===== config.mk =====
export PLATFORM = ihp-sg13g2
export DESIGN_NAME = axil_crossbar_grant
export DESIGN_NICKNAME = d
export VERILOG_FILES = /design/src/rtl/axil_crossbar_pkg.sv /design/src/rtl/axil_crossbar_rr_select.sv /design/src/rtl/axil_crossbar_grant.sv
export SDC_FILE = /design/constraint.sdc
export NUM_CORES = 1
export LEC_CHECK = 0
export ABC_AREA = 1
export BUFFER_PORTS_ARGS = -buffer_cell sg13g2_buf_4
export CORE_AREA = 20 20 83 86
export DETAILED_ROUTE_END_ITERATION = 7
export DIE_AREA = 0 0 103 106
export PLACE_DENSITY = 0.41
export SLEW_MARGIN = 10
export SYNTH_ARGS = -nofsm -noshare
export SYNTH_HDL_FRONTEND = slang
export SYNTH_SLANG_ARGS = --single-unit

===== constraint.sdc =====
create_clock -name clk -period 0.8 [get_ports clk]
set_input_delay 0.12 -clock clk [delete_from_list [all_inputs] [get_ports clk]]
set_output_delay 0.12 -clock clk [all_outputs]
set_load 0.01 [all_outputs]

===== src/rtl/axil_crossbar_pkg.sv =====
// Shared definitions for the AXI-lite crossbar: grant FSM state encoding and
// the grant-index width helper.
package axil_crossbar_pkg;

    localparam logic [1:0] IDLE = 2'd0;
    localparam logic [1:0] ADDR = 2'd1;
    localparam logic [1:0] RESP = 2'd2;

    typedef enum logic [1:0] {
        ST_IDLE = IDLE,
        ST_ADDR = ADDR,
        ST_RESP = RESP
    } state_t;

    // Index width for n requesters; a single requester still needs one bit.
    function automatic int unsigned sel_width(input int unsigned n);
        return (n <= 1) ? 32'd1 : 32'($clog2(n));
    endfunction

endpackage


===== src/rtl/axil_crossbar_rr_select.sv =====
// Combinational winner select: first set request at or above ptr, else the
// lowest set request. A ptr of 0 degenerates to plain fixed priority.
module axil_crossbar_rr_select
    import axil_crossbar_pkg::*;
#(
    parameter int unsigned S_COUNT = 4,
    parameter int unsigned SEL_W   = sel_width(S_COUNT)
) (
    input  logic [S_COUNT-1:0] req,
    input  logic [SEL_W-1:0]   ptr,
    output logic [S_COUNT-1:0] grant,
    output logic [SEL_W-1:0]   index,
    output logic               valid
);

    logic [S_COUNT-1:0] mask;
    logic [S_COUNT-1:0] req_hi;
    logic [S_COUNT-1:0] pick;

    always_comb begin
        mask   = '0;
        grant  = '0;
        index  = '0;
        for (int i = 0; i < int'(S_COUNT); i++) begin
            mask[i] = (i >= int'(ptr));
        end
        req_hi = req & mask;
        // Nothing at or above ptr means the search wraps to index 0.
        pick   = (req_hi != '0) ? req_hi : req;
        for (int i = int'(S_COUNT) - 1; i >= 0; i--) begin
            if (pick[i]) begin
                grant    = '0;
                grant[i] = 1'b1;
                index    = SEL_W'(i);
            end
        end
        valid = |req;
    end

endmodule


===== src/rtl/axil_crossbar_grant.sv =====
// Per-master-port admission arbiter: holds one grant from address accept to
// response completion. Define AXIL_CROSSBAR_GRANT_RR_EN for round-robin,
// otherwise lowest index wins.
module axil_crossbar_grant
    import axil_crossbar_pkg::*;
#(
    parameter int unsigned S_COUNT = 4,
    parameter int unsigned SEL_W   = sel_width(S_COUNT)
) (
    input  logic               clk,
    input  logic               rst,
    input  logic [S_COUNT-1:0] s_req,
    output logic [S_COUNT-1:0] s_grant,
    output logic               s_grant_valid,
    output logic [SEL_W-1:0]   s_grant_index,
    input  logic               a_done,
    input  logic               r_done,
    output logic               busy
);

    state_t             state;
    logic [SEL_W-1:0]   ptr;
    logic [S_COUNT-1:0] win_grant;
    logic [SEL_W-1:0]   win_index;
    logic               win_valid;
    logic               release_c;

    axil_crossbar_rr_select #(
        .S_COUNT (S_COUNT),
        .SEL_W   (SEL_W)
    ) u_select (
        .req   (s_req),
        .ptr   (ptr),
        .grant (win_grant),
        .index (win_index),
        .valid (win_valid)
    );

    // Transaction ends on a combined handshake in ADDR or on r_done in RESP.
    assign release_c = ((state == ST_ADDR) && a_done && r_done) ||
                       ((state == ST_RESP) && r_done);

`ifdef AXIL_CROSSBAR_GRANT_RR_EN
    always_ff @(posedge clk or posedge rst) begin
        if (rst) begin
            ptr <= '0;
        end else if (release_c) begin
            ptr <= (s_grant_index == SEL_W'(S_COUNT - 1)) ? '0 : s_grant_index + 1'b1;
        end
    end
`else
    assign ptr = '0;
`endif

    always_ff @(posedge clk or posedge rst) begin
        if (rst) begin
            state         <= ST_IDLE;
            s_grant       <= '0;
            s_grant_valid <= 1'b0;
            s_grant_index <= '0;
            busy          <= 1'b0;
        end else begin
            case (state)
                ST_IDLE: begin
                    if (win_valid) begin
                        state         <= ST_ADDR;
                        s_grant       <= win_grant;
                        s_grant_index <= win_index;
                        s_grant_valid <= 1'b1;
                        busy          <= 1'b1;
                    end
                end
                ST_ADDR: begin
                    if (a_done && !r_done) begin
                        state <= ST_RESP;
                    end
                end
                ST_RESP: ;
                default: begin
                    state <= ST_IDLE;
                end
            endcase
            // Index is kept on release so it reads as the last grant.
            if (release_c) begin
                state         <= ST_IDLE;
                s_grant       <= '0;
                s_grant_valid <= 1'b0;
                busy          <= 1'b0;
            end
        end
    end

endmodule


# Word-level counts from Yosys, hierarchy flattened
# Index checks and enable logic that the tools add are counted.
# op_classes
add_sub_neg	0
n_mul	0
div	0
n_lt_le_gt_ge	0
eq_ne	5
shifts	0
n_mux	18
n_bitwise	0
reduce_logical	13
# ops
op	count
two-way mux 4 bit	7
two-way mux 2 bit	7
!= test 3 x 2 -> 1 bit (second input constant)	2
case mux 2 bit (3 select lines)	1
logical AND 1 bit	4
AND reduction 2 bit	2
nonzero test 2 bit	2
OR reduction 4 bit	1
two-way mux 1 bit	3
AND reduction 3 bit	1
equality test 2 x 1 -> 1 bit (second input constant)	1
equality test 2 bit (second input constant)	1
logical NOT 2 bit	1
!= test 2 bit (second input constant)	1
logical NOT 1 bit	1
logical OR 1 bit	1
# totals
register_bits	9
latch_bits	0
mem_bits_rw	0
rom_bits	0
output_inout_bits	8
elab_cells	40
n_memories	0

# Longest topological paths before layout
# Gate-level depths: netlist of run 1.
# depth
ltp_word	7
ltp_mapped	6
depth_no_buf	6

# Hierarchy
# A second synthesis of run 1 with hierarchy kept.
# hier_totals
hier_cells	76
hier_area_um2	996.1
# by_module_without_submodules
mod	n_inst	cells_per_inst	area_each_um2
axil_crossbar_grant	1	49	763.9
axil_crossbar_rr_select	1	27	232.2

# Worst setup path before layout of run 1
# No wires, ideal clock.
# synth_path
kind	flip-flop to flip-flop
start	reg state[0]
end	reg s_grant_index[0]
setup_time_ns	0.125
t_arrival_ns	0.506
t_required_ns	0.675
setup_slack_ns	0.169
stages_incl_launch_ff	5
n_path_buf	0
period_less_slack_ns	0.631
path_cell_list	dfrbpq_1 -> nor2_2 -> nand2_2 -> nand2_1 -> nand3_1
# synth_via
elab_chain_cells	2
# synth_rtl
item	line	rtl
from (decl)	axil_crossbar_grant.sv:21	state_t state;
from (signal assigned)	axil_crossbar_grant.sv:57	state <= ST_IDLE;
from (signal assigned)	axil_crossbar_grant.sv:66	state <= ST_ADDR;
from (signal assigned)	axil_crossbar_grant.sv:75	state <= ST_RESP;
logical NOT 2 bit	axil_crossbar_grant.sv:63	case (state)
AND reduction 2 bit (no line)	-	
to (signal assigned)	axil_crossbar_grant.sv:68	s_grant_index <= win_index;
to (decl)	axil_crossbar_grant.sv:15	output logic [SEL_W-1:0] s_grant_index,
# Every way passes these cells.
# A chain may end at the register's enable or synchronous reset.

# Worst setup path in the final report of run 1
# layout_path
start	reg state[0]
end	reg s_grant[2]
# layout_via
elab_chain_cells	6
elab_cells_between_ends	11
# layout_rtl
item	line	rtl
equality test 2 x 1 -> 1 bit	axil_crossbar_grant.sv:40	assign release_c = ((state == ST_ADDR) && a_done && r_done) ||
logical AND 1 bit (2 in a row)	axil_crossbar_grant.sv:40	
logical OR 1 bit	axil_crossbar_grant.sv:40	
nonzero test 2 bit (no line)	-	
AND reduction 2 bit (no line)	-	
to (signal assigned)	axil_crossbar_grant.sv:67	s_grant <= win_grant;
to (decl)	axil_crossbar_grant.sv:13	output logic [S_COUNT-1:0] s_grant,
# Several ways; a longest one is shown, not always the timed one.

==> implementation parameters, run 1 <==
Parameter                              Value

Setup path
  Worst flop-to-flop path endpoint    s_grant[2]
  Max incr delay on CP    0.22 ns
  Data arrival at the endpoint of the critical path    0.76 ns
  Cell depth of the worst flop-to-flop path    4
  Reg-to-reg setup timing slack    0.09 ns
  Cell with the largest stage delay on the worst path    sg13g2_dfrbpq_2
  Required @ worst endpoint    0.85 ns
  Cells along the critical path    nor2_2 -> buf_1 -> nand3_1 -> a21oi_1
  Worst reg2reg path startpoint    state[0]
  Setup crit start kind    flop
  Kind of capture point of the worst setup path    flop
  Worst setup path class    reg -> reg
  Highest net fanout along the worst path    6

Logic synthesis
  Count of unique library cells instantiated by Yosys    14
  Most numerous cell types in the synthesized netlist    sg13g2_dfrbpq_1, sg13g2_nand2_1, sg13g2_inv_1, sg13g2_a21oi_1, sg13g2_nand3_1
  Ys flop type    sg13g2_dfrbpq_1
  Count of synthesis-stage warnings from yosys    1
  Total of flip-flops plus latches after synthesis    9
  Cells after Synth    49
  Leading cell types by total area after synthesis    sg13g2_dfrbpq_1, sg13g2_nand2_1, sg13g2_a21oi_1, sg13g2_nand3_1, sg13g2_inv_1
  Most repeated cell in the gate-level netlist after synthesis    sg13g2_dfrbpq_1
  Portion of the post-synthesis area used by sequential elements    57.4%
  Largest area contributor in the synthesized netlist    sg13g2_dfrbpq_1
  Top cell type's share of synthesized area    57.4%
  Post-Syn Nets    57
  Post-synthesis area per instance    15.7 um2
  Area of the mapped netlist    767 um2

Clocking
  Clock Sinks    9
  CTS Hold Buffers Added    0
  Number of buffers added by the clock tree synthesis step    3
  CTS tree    done
  Clock root buffer master    sg13g2_buf_2
  Clock-pin transition on the worst setup and hold timing paths    0.07 ns
  H-tree levels    1
  Buffers from clock root to sink, at most    2
  Clock network latency to the later pin of the worst-skew pair    0.17 ns

Power and ir drop
  Power density over cell area    1540 nW/um2
  Static leakage    174 nW
  VDD IR max    24.9 mV

Routing
  Via count    376
  First-iteration detailed-routing DRC count    38
  Remaining number of nets flagged by the antenna check after routing    0
  Routed length per instance    23.7 um
  Ratio of routed vias to standard cells    5.37
  Post-Route WL    1.66 mm
  Router iterations before antenna repair    2
  Number of design rule violations left after detail routing    0

Layout
  Area growth syn-to-layout    37.1%
  Final instance count without filler cells    70
  Filler Cell Count    271
  Antenna cells    0
  Final nets    79
  Fraction of final layout cells sized beyond drive strength 1    35.7%

Global routing
  Metal3 track demand over resource    4.25%
  Vias in the first global route    434
  Metal4 track utilization from global routing    0%
  Global-route usage over all layers    2.42%
  Global-route wire length before repair    2.69 mm
  Antenna violations before repair    0
  Most congested layer reported by global routing    Metal2
  Metal2 layer usage reported by global route    5.61%
  Maximum number of pins on one net before global-route repair    8
  Remaining Overflow, GRT    0

Place
  Count of input and output buffers    15
  Placer's final routability congestion estimate    0.500
  Cell count after placement    64

Die
  Effective utilization at floorplan    20.3%
  Total number of placement rows    16
  Number of well-tap cells placed    0
  DIE AREA    10900 um2
  Die width    103 um
  Core Area    3770 um2
  IO Pins    16
  Chip height    106 um

STA
  Worst Skew    0.00868 ns
  Worst-Margin Slew    0.151 ns
  Maximum achievable frequency    1.40 GHz
  Final critical-path share of the clock period    89.0%
  Number of max-fanout violations in the final report    0
  Fin. Hold Viols    0
  Max-slew headroom    94.0%
  Tmin final    0.712 ns
  RSZ-0062 raised after global routing    false
  Setup TNS    0 ns
  Final Slew Violations    0
  Setup Viol. Count Final    0

Worst hold path
  Hold path startpoint    a_done
  Hold/Removal Path Class    in -> reg
  Hold EP    state[0]
  Cells on Worst Hold Path    2

Job
  Number of max-capacitance violations reported    0

Outcome
  Run status    completed
[worst max path at each step]
| stage | to | start |
|---|---|---|
| after detailed placement | s_grant[1] | state[0] |
| after global placement | s_grant[2] | state[0] |
| final | s_grant[2] | state[0] |
| after global routing | s_grant[1] | state[0] |
| after floorplan | s_grant_index[0] | state[0] |
| after CTS | s_grant[1] | state[0] |
[where the power goes]
group / internal [mW] / switching, mW / total, mW
clock network: 0.0786 / 0.109 / 0.188
logic: 0.275 / 0.230 / 0.506
registers: 0.849 / 0.0799 / 0.929
[critical path, delay by kind of cell (launching register included)]
| kind | cells | cell delay (ns) |
|---|---|---|
| flip-flops | 1 | 0.22 |
| AO/OA/AOI/OAI | 1 | 0.09 |
| buffers and inverters | 1 | 0.09 |
| AND/OR/NAND/NOR | 2 | 0.19 |
[kinds of logic (layout without fill, tap and decap cells)]
group	Yosys count	count (layout)	share of synthesized area, %
AOI/OAI and AO/OA	8	8	9.46
buffers and inverters	8	29	5.91
and+or+nand+nor	24	24	27.2
DFF	9	9	57.4
[layout by cell type (no fill, tap or decap)]
cell type and instances:
sg13g2_dfrbpq_1 7, sg13g2_buf_4 15, sg13g2_nor2_1 2, sg13g2_nor3_1 1, sg13g2_a21oi_1 6, sg13g2_buf_1 2, sg13g2_nand3_1 6, sg13g2_nand4_1 1
sg13g2_nor2b_1 1, sg13g2_nand2b_1 1, sg13g2_nand2_1 8, sg13g2_dfrbpq_2 2, sg13g2_nor2_2 2, sg13g2_o21ai_1 2, sg13g2_buf_8 1, sg13g2_inv_1 8
sg13g2_buf_2 3, sg13g2_nand2_2 2
[registers in the layout, summed over array words and instances, names as in the netlist]
signal and cells:
s_grant 4, state 2, busy 1, s_grant_index 2
[per-layer routing]
layer | wire length, um | up-vias
Metal5 | 0 | -
Metal4 | 15 | 0
Metal3 | 831 | 4
Metal2 | 810 | 165
Metal1 | - | 207
[metrics by stage]
step	power [mW]	instance area (um2)	setup WS, ns	hold slack [ns]	utilization [%]
after floorplan	1.16	767	0.169	0.201	-
after detailed placement	1.44	1000	0.0488	0.290	26.5
after CTS	1.63	1030	0.0259	0.115	27.4
after global routing	1.74	1050	0.000468	0.117	27.9
after global placement	1.44	1000	0.0451	0.286	26.5
final	1.62	1050	0.0882	0.117	27.9
[area by class of cell]
cell class	instances	area (um2)	area share [%]
Sequential cell	9	445	42.2
Clock buffer	3	27.2	2.59
Multi-Input combinational cell	32	281	26.7
Clock inverter	1	5.44	0.517
Timing Repair Buffer	18	256	24.3
Inverter	7	38.1	3.62
[repair_timing]
action                     CTS  global route
setup endpoints to repair    0             5
hold endpoints to repair     0             0
setup buffers                0             2
gates resized for setup      0             2
No activity file was read; power rests on OpenSTA's default activity.
==> inputs of run 2 (changes only) <==
TNS_END_PERCENT = 1   (was default)
clock period = 0.84 ns   (was 0.8 ns; I/O delays follow)
==> implementation parameters, run 2 (synthesis gave the netlist of run 1 again) <==
Parameter                              Value

Routing
  Via count    360 (was 376)
  Post-Route WL    1.62 mm (was 1.66 mm)
  Routed length per instance    23.8 um (was 23.7 um)
  Router iterations before antenna repair    2 (unchanged)
  Remaining number of nets flagged by the antenna check after routing    0 (unchanged)
  Ratio of routed vias to standard cells    5.29 (was 5.37)
  Number of design rule violations left after detail routing    0 (unchanged)
  First-iteration detailed-routing DRC count    16 (was 38)

Clocking
  CTS Hold Buffers Added    0 (unchanged)
  Clock-pin transition on the worst setup and hold timing paths    0.07 ns (about the same)
  H-tree levels    1 (unchanged)
  CTS tree    done (unchanged)
  # Post-CTS Setup Buffers    0 (unchanged)
  Clock root buffer master    sg13g2_buf_2 (unchanged)
  Buffers from clock root to sink, at most    2 (unchanged)
  Post-cts resize count    0 (unchanged)
  Clock network latency to the later pin of the worst-skew pair    0.16 ns (was 0.17 ns)
  Clock Sinks    9 (unchanged)
  Number of buffers added by the clock tree synthesis step    3 (unchanged)

Layout
  Final nets    77 (was 79)
  Largest register FFs    4 (unchanged)
  Largest registers    s_grant x4, s_grant_index x2, state x2 (unchanged)
  Fraction of final layout cells sized beyond drive strength 1    33.8% (was 35.7%)
  Antenna cells    0 (unchanged)
  Top reg by flops    s_grant (unchanged)
  Leading cell type in the layout, fill and taps excluded    sg13g2_buf_4 (unchanged)
  Most used cells in the layout excluding fill and tap cells    sg13g2_buf_4, sg13g2_dfrbpq_1, sg13g2_nand2_1, sg13g2_inv_1 (was sg13g2_buf_4, sg13g2_nand2_1, sg13g2_inv_1)
  Filler Cell Count    271 (unchanged)
  Area growth syn-to-layout    34.8% (was 37.1%)

Place
  Final HPWL from detailed placement    1.37 mm
  Placer's final routability congestion estimate    0.500 (about the same)
  Count of input and output buffers    15 (unchanged)

Global routing
  Global-route wire length before repair    2.57 mm (was 2.69 mm)
  Global-route usage over all layers    2.25% (was 2.42%)
  Antenna violations before repair    0 (unchanged)
  Vias in the first global route    389 (was 434)
  Remaining Overflow, GRT    0 (unchanged)
  Maximum number of pins on one net before global-route repair    8 (unchanged)

Setup path
  Worst setup path class    reg -> reg (unchanged)
  Highest net fanout along the worst path    7 (was 6)
  Data arrival at the endpoint of the critical path    0.77 ns (was 0.76 ns)
  Setup crit start kind    flop (unchanged)
  Max incr delay on CP    0.22 ns (about the same)
  Required @ worst endpoint    0.88 ns (was 0.85 ns)
  Kind of capture point of the worst setup path    flop (unchanged)
  Cell with the largest stage delay on the worst path    sg13g2_dfrbpq_1 (was sg13g2_dfrbpq_2)
  Cells along the critical path    nor2_2 -> nand2_2 -> nand2_1 -> a21oi_1 (was nor2_2 -> buf_1 -> nand3_1 -> a21oi_1)

Outcome
  Run status    completed (unchanged)

Die
  IO Pins    16 (unchanged)
  DIE AREA    10900 um2 (unchanged)
  Die width    103 um (unchanged)
  Chip height    106 um (unchanged)
  Number of well-tap cells placed    0 (unchanged)
  Total number of placement rows    16 (unchanged)
  Core Area    3770 um2 (unchanged)
  Effective utilization at floorplan    20.3% (unchanged)

STA
  Fin. Hold Viols    0 (unchanged)
  Final critical-path share of the clock period    87.6% (was 89.0%)
  Max-slew headroom    93.8% (was 94.0%)
  Worst-Margin Slew    0.157 ns (was 0.151 ns)
  Setup Viol. Count Final    0 (unchanged)
  Worst hold margin    0.123 ns (was 0.117 ns)
  Tmin final    0.736 ns (was 0.712 ns)
  Maximum achievable frequency    1.36 GHz (was 1.40 GHz)
  RSZ-0062 raised after global routing    false (unchanged)
  Worst Skew    0.00873 ns (was 0.00868 ns)
  Final Slew Violations    0 (unchanged)
  Setup TNS    0 ns (unchanged)
  Number of max-fanout violations in the final report    0 (unchanged)

Power and ir drop
  Overall power after layout    1.51 mW (was 1.62 mW)
  VDD IR max    6.53 mV (was 24.9 mV)
  Power density over cell area    1460 nW/um2 (was 1540 nW/um2)
  Static leakage    175 nW (was 174 nW)

Job
  Number of max-capacitance violations reported    0 (unchanged)

Worst hold path
  Hold/Removal Path Class    in -> reg (unchanged)
-- run 2: final cells by class --
cell class                 instances  area [um2]  share of cell area [%]
clock buffer                       3        27.2                    2.63
clock inverter                     1        5.44                   0.526
inverter                           7        38.1                    3.68
multi-input combinational         32         281                    27.2
sequential                         9         441                    42.6
timing repair buffer              16         241                    23.3
-- run 2: stage by stage --
step           util (%)  cells  instance area, um2  worst slack, ns
3_3_place_gp       26.5     64                1000           0.0839
5_1_grt            27.4     68                1030          0.00966
2_1_floorplan         -     49                 767            0.209
6_report           27.4     68                1030            0.104
3_5_place_dp       26.5     64                1000           0.0935
4_1_cts            27.4     68                1030           0.0788
-- run 2: per-layer routing --
layer / vias to the layer above / GRT usage [%] / wire, um
Metal5: - / 0 / 0
Metal4: 0 / 0 / 9
Metal3: 2 / 3.95 / 813
Metal2: 156 / 5.24 / 792
Metal1: 202 / - / -
-- run 2: worst paths after layout --
kind	end	depth (start not counted)	from	slack, ns
worst max-delay path	s_grant[1]	4	state[1]	0.10
worst min-delay path	state[1]	2	r_done	0.12
worst max register to register	s_grant[1]	4	state[1]	0.10
worst min register to register	s_grant_index[1]	2	s_grant_index[1]	0.31
max in group asynchronous	busy	3	rst	0.44
min in group asynchronous	s_grant[2]	2	rst	0.28
-- run 2: report_power, final --
part	switching (mW)	total, mW	internal (mW)
Sequential	0.0768	0.879	0.802
Combinational	0.211	0.459	0.247
Clock	0.100	0.175	0.0748
Total	0.388	1.51	1.12
-- run 2: critical path: cells and delay by family (launching register included) --
family	cells	cell delay (ns)
flops	1	0.22
simple gates	3	0.33
compound gates	1	0.06
==> inputs of run 3 (changes only) <==
CELL_PAD_IN_SITES_DETAIL_PLACEMENT = 0   (was default)
CELL_PAD_IN_SITES_GLOBAL_PLACEMENT = 1   (was default)
PLACE_DENSITY = 0.49   (was 0.41)
==> implementation parameters, run 3 (synthesis gave the netlist of run 1 again) <==
Parameter                              Value

Die
  Total number of placement rows    16 (unchanged)
  Chip height    106 um (unchanged)
  Core Area    3770 um2 (unchanged)
  DIE AREA    10900 um2 (unchanged)
  IO Pins    16 (unchanged)
  Effective utilization at floorplan    20.3% (unchanged)
  Number of well-tap cells placed    0 (unchanged)
  Die width    103 um (unchanged)

Layout
  Most used cells in the layout excluding fill and tap cells    sg13g2_buf_4, sg13g2_dfrbpq_1, sg13g2_nand2_1, sg13g2_inv_1 (unchanged)
  Antenna cells    0 (unchanged)
  Largest register FFs    4 (unchanged)
  FF/Latch Area    441 um2 (unchanged)
  Final nets    78 (was 77)
  Top reg by flops    s_grant (unchanged)
  Area of all placed cells without fillers    1030 um2 (about the same)
  Largest registers    s_grant x4, s_grant_index x2, state x2 (unchanged)
  Leading cell type in the layout, fill and taps excluded    sg13g2_buf_4 (unchanged)
  Filler Cell Count    268 (was 271)
  Fraction of final layout cells sized beyond drive strength 1    33.3% (was 33.8%)
  Footprint of the multi-input gates    281 um2 (unchanged)
  Area growth syn-to-layout    33.8% (was 34.8%)

Global routing
  Antenna violations before repair    0 (unchanged)
  Remaining Overflow, GRT    0 (unchanged)
  Global-route usage over all layers    2.29% (was 2.25%)
  Global-route wire length before repair    2.52 mm (was 2.57 mm)
  Maximum number of pins on one net before global-route repair    8 (unchanged)
  Vias in the first global route    403 (was 389)

Clocking
  CTS tree    done (unchanged)
  Clock-pin transition on the worst setup and hold timing paths    0.06 ns (was 0.07 ns)
  Clock network latency to the later pin of the worst-skew pair    0.16 ns (about the same)
  Number of buffers added by the clock tree synthesis step    3 (unchanged)
  CTS Hold Buffers Added    0 (unchanged)
  Post-cts resize count    0 (unchanged)
  Buffers from clock root to sink, at most    2 (unchanged)
  H-tree levels    1 (unchanged)
  Clock root buffer master    sg13g2_buf_2 (unchanged)
  Clock Sinks    9 (unchanged)

Place
  Placer's final routability congestion estimate    0.481 (was 0.500)
  Worst slack after detailed placement    0.0951 ns (was 0.0935 ns)
  Count of input and output buffers    15 (unchanged)
  Final HPWL from detailed placement    1.30 mm (was 1.37 mm)
  Total cell area at the placement stage    987 um2 (was 1000 um2)

Routing
  Remaining number of nets flagged by the antenna check after routing    0 (unchanged)
  First-iteration detailed-routing DRC count    19 (was 16)
  Routed length per instance    23.0 um (was 23.8 um)
  Router iterations before antenna repair    3 (was 2)
  Ratio of routed vias to standard cells    5.62 (was 5.29)
  Number of design rule violations left after detail routing    0 (unchanged)
  Post-Route WL    1.59 mm (was 1.62 mm)
  Via count    388 (was 360)

Setup path
  Highest net fanout along the worst path    7 (unchanged)
  Kind of capture point of the worst setup path    flop (unchanged)
  Required @ worst endpoint    0.88 ns (about the same)
  Worst setup path class    reg -> reg (unchanged)
  Setup crit start kind    flop (unchanged)
  Data arrival at the endpoint of the critical path    0.81 ns (was 0.77 ns)

STA
  Max-slew headroom    94.1% (was 93.8%)
  Setup TNS    0 ns (unchanged)
  Tmin final    0.773 ns (was 0.736 ns)
  Setup ws final    0.0668 ns (was 0.104 ns)
  Worst-Margin Slew    0.149 ns (was 0.157 ns)
  Final Slew Violations    0 (unchanged)
  Worst Skew    0.00556 ns (was 0.00873 ns)
  Maximum achievable frequency    1.29 GHz (was 1.36 GHz)
  Setup Viol. Count Final    0 (unchanged)
  RSZ-0062 raised after global routing    true (was false)
  Number of max-fanout violations in the final report    0 (unchanged)
  Fin. Hold Viols    0 (unchanged)
  Final critical-path share of the clock period    92.1% (was 87.6%)

Power and ir drop
  Static leakage    176 nW (was 175 nW)
  VDD IR max    3.73 mV (was 6.53 mV)
  Power density over cell area    1480 nW/um2 (was 1460 nW/um2)

Worst hold path
  Hold/Removal Path Class    in -> reg (unchanged)

Job
  Number of max-capacitance violations reported    0 (unchanged)

Outcome
  Run status    completed (unchanged)
-- run 3: cell count changes in the layout (fill, tap and decap cells not counted), sizes merged --
| cell | before | now |
|---|---|---|
| buf | 19 | 20 |
-- run 3: worst paths after layout --
kind	start	endpoint	slack, ns	cells after the start
min reg2reg	s_grant_index[1]	s_grant_index[1]	0.30	2
max	state[0]	state[0]	0.07	4
min in group asynchronous	rst	state[0]	0.27	2
max reg2reg	state[0]	state[0]	0.07	4
min	a_done	state[0]	0.12	2
max in group asynchronous	rst	busy	0.41	3
-- run 3: repair_timing --
item / in CTS / in global routing
setup buffers: 0 / 1
hold endpoints to repair: 0 / 0
setup endpoints to repair: 0 / 1
-- run 3: routing by layer --
| metal | track usage [%] | vias to the layer above | routed length, um |
|---|---|---|---|
| Metal4 | 0 | 0 | 18 |
| Metal2 | 5.06 | 180 | 738 |
| Metal5 | 0 | - | 0 |
| Metal1 | - | 204 | - |
| Metal3 | 4.21 | 4 | 828 |
-- run 3: critical path, stage by stage (launching register included) --
cell,delay (ns)
sg13g2_dfrbpq_1,0.23
sg13g2_nor2_2,0.14
sg13g2_nand2_2,0.13
sg13g2_buf_1,0.11
sg13g2_o21ai_1,0.04
-- run 3: final cells by class --
class,instances,area share (%)
clock inverter,1,0.530
timing repair buffer,17,22.8
inverter,7,3.71
sequential,9,42.9
clock buffer,3,2.65
multi-input combinational,32,27.4
-- run 3: report_power, final --
| part | internal [mW] | total [mW] | switching, mW |
|---|---|---|---|
| clock | 0.0746 | 0.172 | 0.0973 |
| combinational | 0.249 | 0.463 | 0.214 |
| sequential | 0.803 | 0.881 | 0.0777 |
| total | 1.13 | 1.52 | 0.389 |
-- run 3: through the flow --
| step | instances | hold slack, ns | total power, mW | util (%) |
|---|---|---|---|---|
| 2_1_floorplan | 49 | 0.207 | 1.10 | - |
| 3_3_place_gp | 64 | 0.285 | 1.37 | 26.2 |
| 3_5_place_dp | 64 | 0.288 | 1.36 | 26.2 |
| 4_1_cts | 68 | 0.122 | 1.53 | 27.0 |
| 5_1_grt | 69 | 0.112 | 1.62 | 27.2 |
| 6_report | 69 | 0.123 | 1.52 | 27.2 |
